File: src/rtl/bgp_trim_sar_ctrl.sv
// bgp_trim_sar_ctrl: successive-approximation auto-trim of the 5-bit bandgap trim word,
// with comparator majority voting and a manual pass-through mode.
module bgp_trim_sar_ctrl #(
    parameter int         SETTLE_CYCLES = 4,
    parameter int         COMP_SAMPLES  = 3,
    parameter logic [4:0] RESET_CODE    = 5'd0
) (
    input  logic       i_clk,
    input  logic       i_rst,
    input  logic       i_start,
    input  logic       i_abort,
    input  logic       i_manual_en,
    input  logic [4:0] i_manual_code,
    input  logic       i_comp_in,
    output logic [4:0] o_trim_code,
    output logic       o_busy,
    output logic       o_done,
    output logic [4:0] o_result,
    output logic       o_sat_lo,
    output logic       o_sat_hi
);
    localparam int CNT_MAX = (SETTLE_CYCLES > COMP_SAMPLES) ? SETTLE_CYCLES : COMP_SAMPLES;
    localparam int CW      = (CNT_MAX > 1) ? $clog2(CNT_MAX) : 1;
    localparam int VW      = $clog2(COMP_SAMPLES + 1);

    typedef enum logic [2:0] {IDLE, SETTLE, SAMPLE, DECIDE, DONE} state_t;

    state_t          r_state, w_state_nxt;
    logic [4:0]      r_code, w_code_nxt;
    logic [2:0]      r_idx, w_idx_nxt;
    logic [CW-1:0]   r_cnt, w_cnt_nxt;
    logic [VW-1:0]   r_vote, w_vote_nxt;
    logic [4:0]      r_result, w_result_nxt;
    logic            r_sat_lo, w_sat_lo_nxt;
    logic            r_sat_hi, w_sat_hi_nxt;
    logic [4:0]      r_trim, w_trim_nxt;

    always_comb begin
        w_state_nxt  = r_state;
        w_code_nxt   = r_code;
        w_idx_nxt    = r_idx;
        w_cnt_nxt    = r_cnt;
        w_vote_nxt   = r_vote;
        w_result_nxt = r_result;
        w_sat_lo_nxt = r_sat_lo;
        w_sat_hi_nxt = r_sat_hi;
        case (r_state)
            IDLE: begin
                if (i_start && !i_manual_en) begin
                    w_state_nxt = SETTLE;
                    w_code_nxt  = 5'b10000;
                    w_idx_nxt   = 3'd4;
                    w_cnt_nxt   = '0;
                    w_vote_nxt  = '0;
                end
            end
            SETTLE: begin
                w_state_nxt = (r_cnt == CW'(SETTLE_CYCLES - 1)) ? SAMPLE : SETTLE;
                w_cnt_nxt   = (r_cnt == CW'(SETTLE_CYCLES - 1)) ? '0 : r_cnt + 1'b1;
            end
            SAMPLE: begin
                w_vote_nxt  = r_vote + i_comp_in;
                w_state_nxt = (r_cnt == CW'(COMP_SAMPLES - 1)) ? DECIDE : SAMPLE;
                w_cnt_nxt   = (r_cnt == CW'(COMP_SAMPLES - 1)) ? '0 : r_cnt + 1'b1;
            end
            DECIDE: begin
                // comparator high means VREF above target: the trial bit is too much
                if (r_vote > VW'(COMP_SAMPLES / 2))
                    w_code_nxt[r_idx] = 1'b0;
                if (r_idx == 3'd0) begin
                    w_state_nxt = DONE;
                end else begin
                    w_code_nxt[r_idx - 3'd1] = 1'b1;
                    w_idx_nxt   = r_idx - 3'd1;
                    w_vote_nxt  = '0;
                    w_cnt_nxt   = '0;
                    w_state_nxt = SETTLE;
                end
            end
            DONE: begin
                w_result_nxt = r_code;
                w_sat_lo_nxt = (r_code == 5'd0);
                w_sat_hi_nxt = (r_code == 5'd31);
                w_state_nxt  = IDLE;
            end
            default: w_state_nxt = IDLE;
        endcase
        if (i_abort) begin
            w_state_nxt  = IDLE;
            w_result_nxt = r_result;
            w_sat_lo_nxt = r_sat_lo;
            w_sat_hi_nxt = r_sat_hi;
        end
        // outside a trim the pins show either the manual word or the last committed result
        w_trim_nxt = (w_state_nxt != IDLE) ? w_code_nxt :
                     (r_state == IDLE && i_manual_en) ? i_manual_code : w_result_nxt;
    end

    always_ff @(posedge i_clk) begin
        if (i_rst) begin
            r_state  <= IDLE;
            r_code   <= RESET_CODE;
            r_idx    <= '0;
            r_cnt    <= '0;
            r_vote   <= '0;
            r_result <= RESET_CODE;
            r_sat_lo <= 1'b0;
            r_sat_hi <= 1'b0;
            r_trim   <= RESET_CODE;
        end else begin
            r_state  <= w_state_nxt;
            r_code   <= w_code_nxt;
            r_idx    <= w_idx_nxt;
            r_cnt    <= w_cnt_nxt;
            r_vote   <= w_vote_nxt;
            r_result <= w_result_nxt;
            r_sat_lo <= w_sat_lo_nxt;
            r_sat_hi <= w_sat_hi_nxt;
            r_trim   <= w_trim_nxt;
        end
    end

    assign o_trim_code = r_trim;
    assign o_busy      = (r_state != IDLE);
    assign o_done      = (r_state == DONE);
    assign o_result    = r_result;
    assign o_sat_lo    = r_sat_lo;
    assign o_sat_hi    = r_sat_hi;
endmodule

File: config.mk
export PLATFORM = ihp-sg13g2
export DESIGN_NAME = bgp_trim_sar_ctrl
export DESIGN_NICKNAME = d
export VERILOG_FILES = /design/src/rtl/bgp_trim_sar_ctrl.sv
export SDC_FILE = /design/constraint.sdc
export NUM_CORES = 1
export LEC_CHECK = 0
export BUFFER_PORTS_ARGS = -buffer_cell sg13g2_buf_2
export CORE_MARGIN = 22
export CORE_UTILIZATION = 51
export DETAILED_ROUTE_END_ITERATION = 7
export PLACE_DENSITY = 0.77
export SLEW_MARGIN = 5
export SYNTH_ARGS = -nofsm -noshare
export SYNTH_HDL_FRONTEND = slang
export SYNTH_SLANG_ARGS = --single-unit
File: constraint.sdc
create_clock -name i_clk -period 0.9 [get_ports i_clk]
set_input_delay 0.135 -clock i_clk [delete_from_list [all_inputs] [get_ports i_clk]]
set_output_delay 0.135 -clock i_clk [all_outputs]
set_load 0.005 [all_outputs]
==> results of run 1 <==
==> cells by family (layout without fill, tap and decap cells) <==
logic type | after synthesis | count (layout) | synth area share
AO/OA/AOI/OAI | 47 | 47 | 0.168
buffers and inverters | 15 | 94 | 0.0646
flip-flops | 27 | 27 | 0.471
multiplexers | 5 | 5 | 0.0323
other | 1 | 27 | 0.00258
AND/OR/NAND/NOR | 81 | 81 | 0.261
==> power by group <==
| part | switching [W] | total (W) | internal (W) |
|---|---|---|---|
| clock network | 0.000264 | 0.000486 | 0.000222 |
| logic | 0.000103 | 0.000185 | 0.0000819 |
| registers | 0.00000992 | 0.00165 | 0.00164 |
| total | 0.000377 | 0.00232 | 0.00195 |
==> flip-flops by register name (all words and copies together) (netlist names) <==
| register | cells |
|---|---|
| r_code | 5 |
| r_cnt | 2 |
| r_vote | 2 |
| o_sat_hi | 1 |
| r_state | 3 |
| o_result | 5 |
| o_trim_code | 5 |
| o_sat_lo | 1 |
| r_idx | 3 |
==> final timing paths <==
check / slack, ns / end / start
max: -0.13 / o_trim_code[4]$_SDFF_PP0_ / r_state[0]$_SDFF_PP0_
min: 0.09 / r_state[0]$_SDFF_PP0_ / i_abort
max reg2reg: -0.13 / o_trim_code[4]$_SDFF_PP0_ / r_state[0]$_SDFF_PP0_
min reg2reg: 0.31 / o_sat_lo$_SDFFE_PP0P_ / o_sat_lo$_SDFFE_PP0P_
==> what timing repair did <==
item | CTS | global route
setup buffers | 3 | 9
pin swaps | 7 | 18
resized for setup | 17 | 26
endpoints found under the setup margin | 24 | 28
==> final cells by class <==
class                      instances  area, sq um  area share
multi-input combinational        133         1430       0.379
sequential                        27         1330       0.353
timing repair buffer              79          688       0.182
tie                               27          196      0.0519
clock buffer                       6         79.8      0.0211
inverter                           8         43.5      0.0115
clock inverter                     1         5.44     0.00144
==> metal layers <==
metal,vias up,GRT usage
Metal3,59,0.0897
Metal4,2,0.00343
Metal5,-,0
Metal2,724,0.160
Metal1,821,-
==> synthesized netlist by cell type <==
master and count:
mux2_1 5, nor2_1 22, or2_1 3, buf_16 2, o21ai_1 16, nand3_1 8, nand3b_1 5, nand2b_1 4
or3_1 4, nor3_2 1, nor2b_2 1, nor3_1 4, buf_2 2, and2_1 5, a21o_1 6, nor2_2 1
dfrbpq_1 27, inv_1 8, a21oi_1 17, a22oi_1 5, nand4_1 1, tiehi 1, a221oi_1 3, buf_4 1
nor4_1 2, nor2b_1 10, buf_1 2, or4_1 1, nand2_1 9
==> worst max-delay path: stages, from the launching register on <==
cell,delay [ns]
dfrbpq_2,0.22
nor2_2,0.12
nand3_1,0.13
buf_4,0.13
mux2_1,0.16
nor2_2,0.04
o21ai_1,0.08
==> per-stage QoR <==
stage | worst slack (ns) | setup TNS, ns
after global placement | -0.0664 | -0.496
after global routing | -0.194 | -3.34
after floorplan | -0.0214 | -0.122
after detailed placement | -0.0756 | -0.605
final | -0.129 | -1.89
after CTS | -0.0833 | -0.733
==> results.md, run 1 <==
* Outcome: finished with violations
* Failing checks: setup timing
* Core Util, Final at 0.712
* RePlAce Congestion at around 0.55
* Worst relative slew slack at 0.916
* Largest net degree at the start of global routing at 9
* Post-layout min period at between 1 and 1.5 ns
* Drt pass-1 iters at 4
* Non-Filler Instances at 281
* CTS Buf Count at 5
* Syn Inst Count at approximately 180
* Sequential area share after synthesis at 0.471
* Final Hold Viols at 0
* RSZ-0062 raised after global routing: yes
* Post-Syn Area at 0.00281 sq mm
* Initial antenna violation count at 0
* WL/cell at 22.3 um
* Worst-margin pin slew at 0.211 ns
* H-tree level count at 2
* Endpoint class of the critical path: flop
* Skew-Pair Late Insertion Delay at about 0.20 ns
* Clock Skews at 0.00802 ns
* Clock root buffer: buf_4
* Tot GR Track Use at 0.0609
* Hold Crit Class: input port to flop
* Row count at 19
* Hold path depth at 2
* Antenna diode count at 0
* Area contributors post-synth: dfrbpq_1 47%, nor2_1 5.7%, a21oi_1 5.5%
* CTS tree: built
* Final std cell area, no fill at 0.00378 sq mm
* Worst Setup Start Kind: flop
* Setup Viol. Count Final at 26
* Max FO, Critical Path at 7
* Post-synth cell types at 29
* Clock Tree Buf Depth at 2
* Leakage at approximately 120 nW
* Routed wl Metal3 at 2550 um
* Yosys top cell area share at 0.471
* Worst R2R Path Depth at 6
* Max Used Layer: Metal5
* Top-Level Pins at 25
* Synthesis-stage register bit count at 27
* WP data required at 0.96 ns
* Final worst-path cycle share at 1.14
* Total power at 0.00232 W
* Syn-to-layout area delta at 34.4%
* Hold_buf cts at 0
* DRT Wirelength at 6270 um
* Worst endpoint data arrival time at between 1 and 1.5 ns
* WS Path Type: flop to flop
* Cell taking the most area after synthesis: dfrbpq_1
* Die H at 118 um
* Vias at 1,606
* Initial drt markers at 90
* Via density at 5.72
* Final setup margin at -0.129 ns
* Pwr per Cell Area at about 620 mW/mm^2
* Slew Limit Fails at 0
* Synth warn at 1
* Die area at about 0.014 sq mm
* Max-fanout violation count at 0
* Maxcap violations at 0
* Metal2 wire length at 3400 um
* Post-route DRC at 0
* Num Clock Sinks at 27
* Achievable Freq at 0.972 GHz
* First-pass GRT wire length at 9580 um
* Total core area at 0.00531 sq mm
* Nets at roughly 300
* Synth Area per Inst at 16.0 sq um
* Placed cell area at 0.00345 sq mm
* Commonest non-fill, non-tap cell in the layout: buf_2
* Cells after DPL at 264
* Starting Density at 0.529
* Clock-pin slew on the worst setup and hold paths at 0.05 ns
* Well Taps at 0
* Global route overflow at 0
* Peak VDD IR at 3.99 mV
* Die X at 118 um
* Fill count at 253
* Commonest cells after routing, fill and taps aside: 38 x buf_2, 37 x buf_1, 27 x tiehi, 22 x dfrbpq_1, 18 x nor2_1
* HPWL after DPL at 4540 um
* Min Hold Slack at 0.0898 ns
* Share of cells above drive strength 1 at 0.295
* Vias in the first global route at 1,594
* Routed Metal4 length at between 300 and 400 um
* Port bufs at 24
* Post-route ant nets at 0
Note: power is estimated with default switching activity, not from simulation.
==> run 2: changes to the inputs <==
==> constraint.sdc (replaced) <==
create_clock -name i_clk -period 0.9 [get_ports i_clk]
set_input_delay 0.135 -clock i_clk [delete_from_list [all_inputs] [get_ports i_clk]]
set_output_delay 0.135 -clock i_clk [all_outputs]
set_load 0.05 [all_outputs]
==> results.md, run 2 (synthesis gave the netlist of run 1 again) <==
* Tot GR Track Use at 0.0607 (-0.000221)
* Endpoint class of the critical path: flop
* Peak VDD IR at 10.2 mV (+160%)
* Initial antenna violation count at 0 (unchanged)
* Final setup margin at -0.131 ns (-0.00274 ns)
* Post-route DRC at 0 (unchanged)
* Pwr per Cell Area at 603 mW/mm^2 (-2.1%)
* CTS tree: built
* Worst-margin pin slew at 0.203 ns (-0.00811 ns)
* Initial drt markers at 123 (+37%)
* Worst relative slew slack at 0.919 (+0.00323)
* Critical path endpoint: o_trim_code[4]$_SDFF_PP0_
* Hold_sp: i_comp_in
* Row count at 19 (unchanged)
* Failing checks: setup timing
* H-tree level count at 2 (unchanged)
* HPWL after DPL at 4490 um (-1.1%)
* R2R setup slack at -0.13 ns (about the same)
* Worst path slowest cell: dfrbpq_2
* Crit path depth at 8 (+2)
* Max FO, Critical Path at 5 (-2)
* Post-layout min period at 1.03 ns (+0.00274 ns)
* Max-fanout violation count at 0 (unchanged)
* Setup Viol. Count Final at 26 (unchanged)
* Antenna diode count at 0 (unchanged)
* Total power at 0.00235 W (+1.2%)
* CP top delay family: buffers and inverters
* Clock Tree Buf Depth at 2 (unchanged)
* Num Clock Sinks at 27 (unchanged)
* Clock-pin slew on the worst setup and hold paths at 0.05 ns (about the same)
* Clock Skews at 0.00917 ns (+0.00115 ns)
* Global route overflow at 0 (unchanged)
* Slowest stage delay, CP at 0.22 ns (about the same)
* Drt pass-1 iters at 4 (unchanged)
* DRT Wirelength at 5990 um (-4.5%)
* Via density at 5.62 (-1.7%)
* Well Taps at 0 (unchanged)
* Hold_buf cts at 0 (unchanged)
* Final worst-path cycle share at 1.15 (+0.00305)
* Critical path origin: r_state[0]$_SDFF_PP0_
* Syn-to-layout area delta at 38.9%
* Worst r2r src: r_state[0]$_SDFF_PP0_
* Leakage at 115 nW (-0.57%)
* Slew Limit Fails at 0 (unchanged)
* Placed cell area at 0.00349 sq mm (+0.89%)
* Fill count at 238 (-5.9%)
* Final std cell area, no fill at 0.00390 sq mm (+3.4%)
* CTS Buf Count at 5 (unchanged)
* RR Endpoint: o_trim_code[4]$_SDFF_PP0_
* RSZ-0062 raised after global routing: yes
* Achievable Freq at 0.970 GHz (-0.27%)
* CP bufs+invs at 3 (+2)
* Crit path cell chain: buf_2 -> nor3_2 -> buf_2 -> buf_8 -> a22oi_1 -> o21ai_1 -> nand2b_1 -> o21ai_1
* Die area at 0.0140 sq mm (unchanged)
* Die H at 118 um (unchanged)
* Worst Setup Start Kind: flop
* Top-Level Pins at 25 (unchanged)
* FF/Latch Area at 0.00133 sq mm (unchanged)
* WL/cell at 21.0 um (-5.9%)
* Starting Density at 0.529 (unchanged)
* Nets at 295 (+1.0%)
* Total core area at 0.00531 sq mm (unchanged)
* Post-route ant nets at 0 (unchanged)
* Commonest cells after routing, fill and taps aside: 39 x buf_1, 33 x buf_2, 27 x tiehi, 22 x dfrbpq_1, 17 x nor2_1
* Hold Crit Class: input port to flop
* Pre-CTS setup slack at -0.0871 ns (-0.0115 ns)
* Clock root buffer: buf_4
* Worst R2R Path Depth at 8 (+2)
* Port bufs at 24 (unchanged)
* Footprint of the multi-input gates at 0.00142 sq mm (-1.3%)
* Die X at 118 um (unchanged)
* Vias in the first global route at 1,603 (+0.56%)
* WP data required at 0.97 ns (about the same)
* WS Path Type: flop to flop
* Skew-Pair Late Insertion Delay at 0.20 ns (about the same)
* Commonest non-fill, non-tap cell in the layout: buf_1
* Worst endpoint data arrival time at 1.10 ns (about the same)
* RePlAce Congestion at 0.557 (+0.85%)
* Maxcap violations at 0 (unchanged)
* Largest net degree at the start of global routing at 9 (unchanged)
* Vias at 1,601 (-0.31%)
* Share of cells above drive strength 1 at 0.291 (-0.00415)
* First-pass GRT wire length at 9490 um (-0.98%)
* Outcome: finished with violations
* Final Hold Viols at 0 (unchanged)
==> run 2: cell types whose count changed in the layout (fill, tap and decap cells not counted), sizes merged <==
cell  change
buf       +4
==> run 2: layout make-up <==
class	count	share of cell area
Clock inverter	1	0.00139
Tie cell	27	0.0502
Clock buffer	7	0.0223
Inverter	8	0.0116
Timing Repair Buffer	82	0.211
Multi-Input combinational cell	133	0.362
Sequential cell	27	0.341
==> run 2: timing repair <==
action	4_1_cts	5_1_grt
pin swaps	9	19
setup buffers	7	4
setup endpoints to repair	24	28
resized for setup	20	30
==> run 2: worst reg2reg max path, delay by kind of cell, from the launching register on <==
family / cells / stage delay, ns
AOI/OAI and AO/OA: 3 / 0.19
and+or+nand+nor: 2 / 0.22
buffers and inverters: 3 / 0.29
DFF: 1 / 0.22
==> run 2: worst min-delay path by stage <==
stage	end	slack, ns	cells after the start
finish	r_vote[0]$_SDFFE_PP0P_	0.14	3
global route	r_vote[0]$_SDFFE_PP0P_	0.13	3
CTS	r_vote[0]$_SDFFE_PP0P_	0.14	3
detailed placement	o_sat_lo$_SDFFE_PP0P_	0.31	2
global placement	o_sat_lo$_SDFFE_PP0P_	0.30	2
floorplan	r_state[0]$_SDFF_PP0_	0.19	1
==> run 2: power by group <==
part           switching (W)  internal [W]
sequential        0.00000932       0.00164
combinational       0.000121     0.0000819
clock               0.000262      0.000234
total               0.000392       0.00196
==> run 2: per-stage QoR <==
| stage | hold slack [ns] | instances | util | setup TNS (ns) |
|---|---|---|---|---|
| 2_1_floorplan | 0.194 | 202 | - | -0.154 |
| 3_3_place_gp | 0.304 | 268 | 0.657 | -0.779 |
| 3_5_place_dp | 0.312 | 268 | 0.657 | -0.981 |
| 4_1_cts | 0.144 | 283 | 0.702 | -1.47 |
| 5_1_grt | 0.134 | 285 | 0.735 | -3.61 |
| 6_report | 0.139 | 285 | 0.735 | -1.94 |
==> run 2: per-layer routing <==
layer	wire [um]	vias to the layer above	track usage	part of all wire
Metal1	-	827	-	-
Metal3	2650	60	0.0931	0.44
Metal2	2970	714	0.155	0.50
Metal5	0	-	0	0
Metal4	369	0	0.00240	0.062
==> run 3: changes to the inputs <==
--- a/config.mk
+++ b/config.mk
@@ -6,7 +6,7 @@
 export NUM_CORES = 1
 export LEC_CHECK = 0
 export BUFFER_PORTS_ARGS = -buffer_cell sg13g2_buf_2
-export CORE_MARGIN = 22
+export CORE_MARGIN = 20
 export CORE_UTILIZATION = 51
 export DETAILED_ROUTE_END_ITERATION = 7
 export PLACE_DENSITY = 0.77
==> results.md, run 3 (synthesis gave the netlist of run 1 again) <==
* Endpoint class of the critical path: flop
* Commonest cells after routing, fill and taps aside: 46 x buf_1, 35 x buf_2, 27 x tiehi, 22 x dfrbpq_1, 17 x nor2_1
* Psw at 0.000396 W (+0.87%)
* Clock Skews at 0.00823 ns (-0.000935 ns)
* Post-route DRC at 0 (unchanged)
* Well Taps at 0 (unchanged)
* Worst Setup Start Kind: flop
* Slowest stage delay, CP at 0.21 ns (about the same)
* H-tree level count at 2 (unchanged)
* Setup total negative slack at -1.68 ns (+0.260 ns)
* Skew-Pair Late Insertion Delay at 0.20 ns (about the same)
* WL/cell at 22.1 um (+5.3%)
* First-pass GRT wire length at 9710 um (+2.4%)
* Combinational share of power at 0.085 (about the same)
* Initial drt markers at 159 (+29%)
* Achievable Freq at 0.984 GHz (+1.5%)
* Fill count at 206 (-13%)
* DRT Wirelength at 6350 um (+6.0%)
* Clock-pin slew on the worst setup and hold paths at 0.05 ns (about the same)
* Post-layout min period at 1.02 ns (-0.0154 ns)
* Total core area at 0.00503 sq mm (-5.3%)
* Final setup margin at -0.116 ns (+0.0154 ns)
* Largest net degree at the start of global routing at 9 (unchanged)
* Commonest non-fill, non-tap cell in the layout: buf_1
* Failing checks: setup timing
* Worst path slowest cell: dfrbpq_2
* Vias at 1,655 (+3.4%)
* Cells after DPL at 268 (unchanged)
* Peak VDD IR at 4.95 mV (-51%)
* Die H at 114 um (-3.4%)
* Setup Viol. Count Final at 26 (unchanged)
* Clock root buffer: buf_4
* Initial antenna violation count at 0 (unchanged)
* Maxcap violations at 0 (unchanged)
* Port bufs at 24 (unchanged)
* Slew Limit Fails at 0 (unchanged)
* Pwr per Cell Area at 610 mW/mm^2 (+1.2%)
* Vias in the first global route at 1,580 (-1.4%)
* Global route overflow at 0 (unchanged)
* Clock Tree Buf Depth at 2 (unchanged)
* Die area at 0.0130 sq mm (-6.7%)
* Worst endpoint data arrival time at 1.08 ns (-0.02 ns)
* Share of cells above drive strength 1 at 0.275 (-0.0160)
* Worst-margin pin slew at 0.207 ns (+0.00445 ns)
* Non-Filler Instances at 287 (+0.70%)
* CTS tree: built
* Clock power share at 0.207 (-0.004)
* Reg power frac at 0.708 (+0.005)
* CP top delay family: buffers and inverters
* FF/Latch Area at 0.00133 sq mm (unchanged)
* HPWL after DPL at 4690 um (+4.6%)
* Post-route ant nets at 0 (unchanged)
* CP bufs+invs at 2 (-1)
* RePlAce Congestion at 0.453 (-19%)
* Footprint of the multi-input gates at 0.00141 sq mm (-0.13%)
* Hold Crit Class: input port to flop
* WS Path Type: flop to flop
* Max FO, Critical Path at 7 (+2)
* Nets at 298 (+1.0%)
* Syn-to-layout area delta at 36.4%
* Leakage at 102 nW (-11%)
* Num Clock Sinks at 27 (unchanged)
* Row count at 18 (-1)
* Internal at 0.00194 W (-0.91%)
* Final worst-path cycle share at 1.13 (-0.0171)
* Die X at 114 um (-3.4%)
* WP data required at 0.96 ns (about the same)
* Antenna diode count at 0 (unchanged)
* Placed cell area at 0.00345 sq mm (-1.0%)
* Final Hold Viols at 0 (unchanged)
* Max-fanout violation count at 0 (unchanged)
* CTS Buf Count at 5 (unchanged)
* Crit path cell chain: buf_1 -> nand3_1 -> buf_8 -> mux2_1 -> nor2_1 -> o21ai_1
* Top-Level Pins at 25 (unchanged)
* Sw frac at 0.169 (+0.00250)
* RSZ-0062 raised after global routing: yes
* Via density at 5.77 (+2.7%)
* Outcome: finished with violations
* Tot GR Track Use at 0.0675 (+0.00682)
* Starting Density at 0.559 (+0.0294)
* Final std cell area, no fill at 0.00383 sq mm (-1.8%)
* Worst relative slew slack at 0.917 (-0.00178)
* Drt pass-1 iters at 4 (unchanged)
==> run 3: changes by cell type in the layout (fill, tap and decap cells not counted) <==
cell,delta
nand2_2,+1
nand2_1,-1
nor2b_2,-1
nor2b_1,+1
and2_2,+2
and2_1,-2
a21oi_1,+1
buf_1,+7
buf_8,-4
buf_4,-3
a21oi_2,-1
buf_2,+2
==> run 3: path summary, 6_finish.rpt <==
| check | startpoint | end | slack [ns] | cells past startpoint |
|---|---|---|---|---|
| worst max-delay path | r_state[2]$_SDFF_PP0_ | o_trim_code[4]$_SDFF_PP0_ | -0.12 | 6 |
| worst min-delay path | i_comp_in | r_vote[0]$_SDFFE_PP0P_ | 0.13 | 3 |
| worst max register to register | r_state[2]$_SDFF_PP0_ | o_trim_code[4]$_SDFF_PP0_ | -0.12 | 6 |
| worst min register to register | o_sat_lo$_SDFFE_PP0P_ | o_sat_lo$_SDFFE_PP0P_ | 0.32 | 2 |
==> run 3: power groups by stage <==
| stage | registers [W] | logic (W) | clock network [W] |
|---|---|---|---|
| 4_1_cts | 0.00165 | 0.000185 | 0.000500 |
| 3_3_place_gp | 0.00168 | 0.000172 | 0 |
| 6_report | 0.00166 | 0.000200 | 0.000484 |
| 5_1_grt | 0.00165 | 0.000217 | 0.000549 |
| 2_1_floorplan | 0.00170 | 0.0000897 | 0 |
| 3_5_place_dp | 0.00168 | 0.000175 | 0 |
==> run 3: cell type report <==
| class | count | share of cell area |
|---|---|---|
| sequential | 27 | 0.347 |
| clock inverter | 1 | 0.00142 |
| clock buffer | 6 | 0.0208 |
| multi-input combinational | 133 | 0.369 |
| timing repair buffer | 85 | 0.199 |
| inverter | 8 | 0.0118 |
| tie | 27 | 0.0511 |
==> run 3: what timing repair did <==
item                       4_1_cts  5_1_grt
setup buffers                    3        9
gates resized for setup         23       25
cloned                           0        0
hold buffers                     0        0
setup endpoints to repair       28       28
pin swaps                       12       15
==> run 3: per-stage QoR <==
stage	hold WS, ns	util	total power (W)	setup WS, ns
floorplan	0.194	-	0.00179	-0.0275
global placement	0.296	0.686	0.00185	-0.0526
detailed placement	0.296	0.686	0.00185	-0.0745
CTS	0.130	0.725	0.00234	-0.0741
global route	0.139	0.762	0.00242	-0.163
finish	0.132	0.762	0.00234	-0.116
==> run 3: worst reg2reg max path, stage delays in order, from the launching register on <==
cell	delay (ns)
dfrbpq_2	0.21
buf_1	0.11
nand3_1	0.14
buf_8	0.13
mux2_1	0.15
nor2_1	0.04
o21ai_1	0.10
==> run 3: metal layers <==
| layer | global-route usage | wire length [um] |
|---|---|---|
| Metal3 | 0.102 | 2650 |
| Metal2 | 0.178 | 3180 |
| Metal4 | 0 | 504 |
| Metal5 | 0 | 20 |
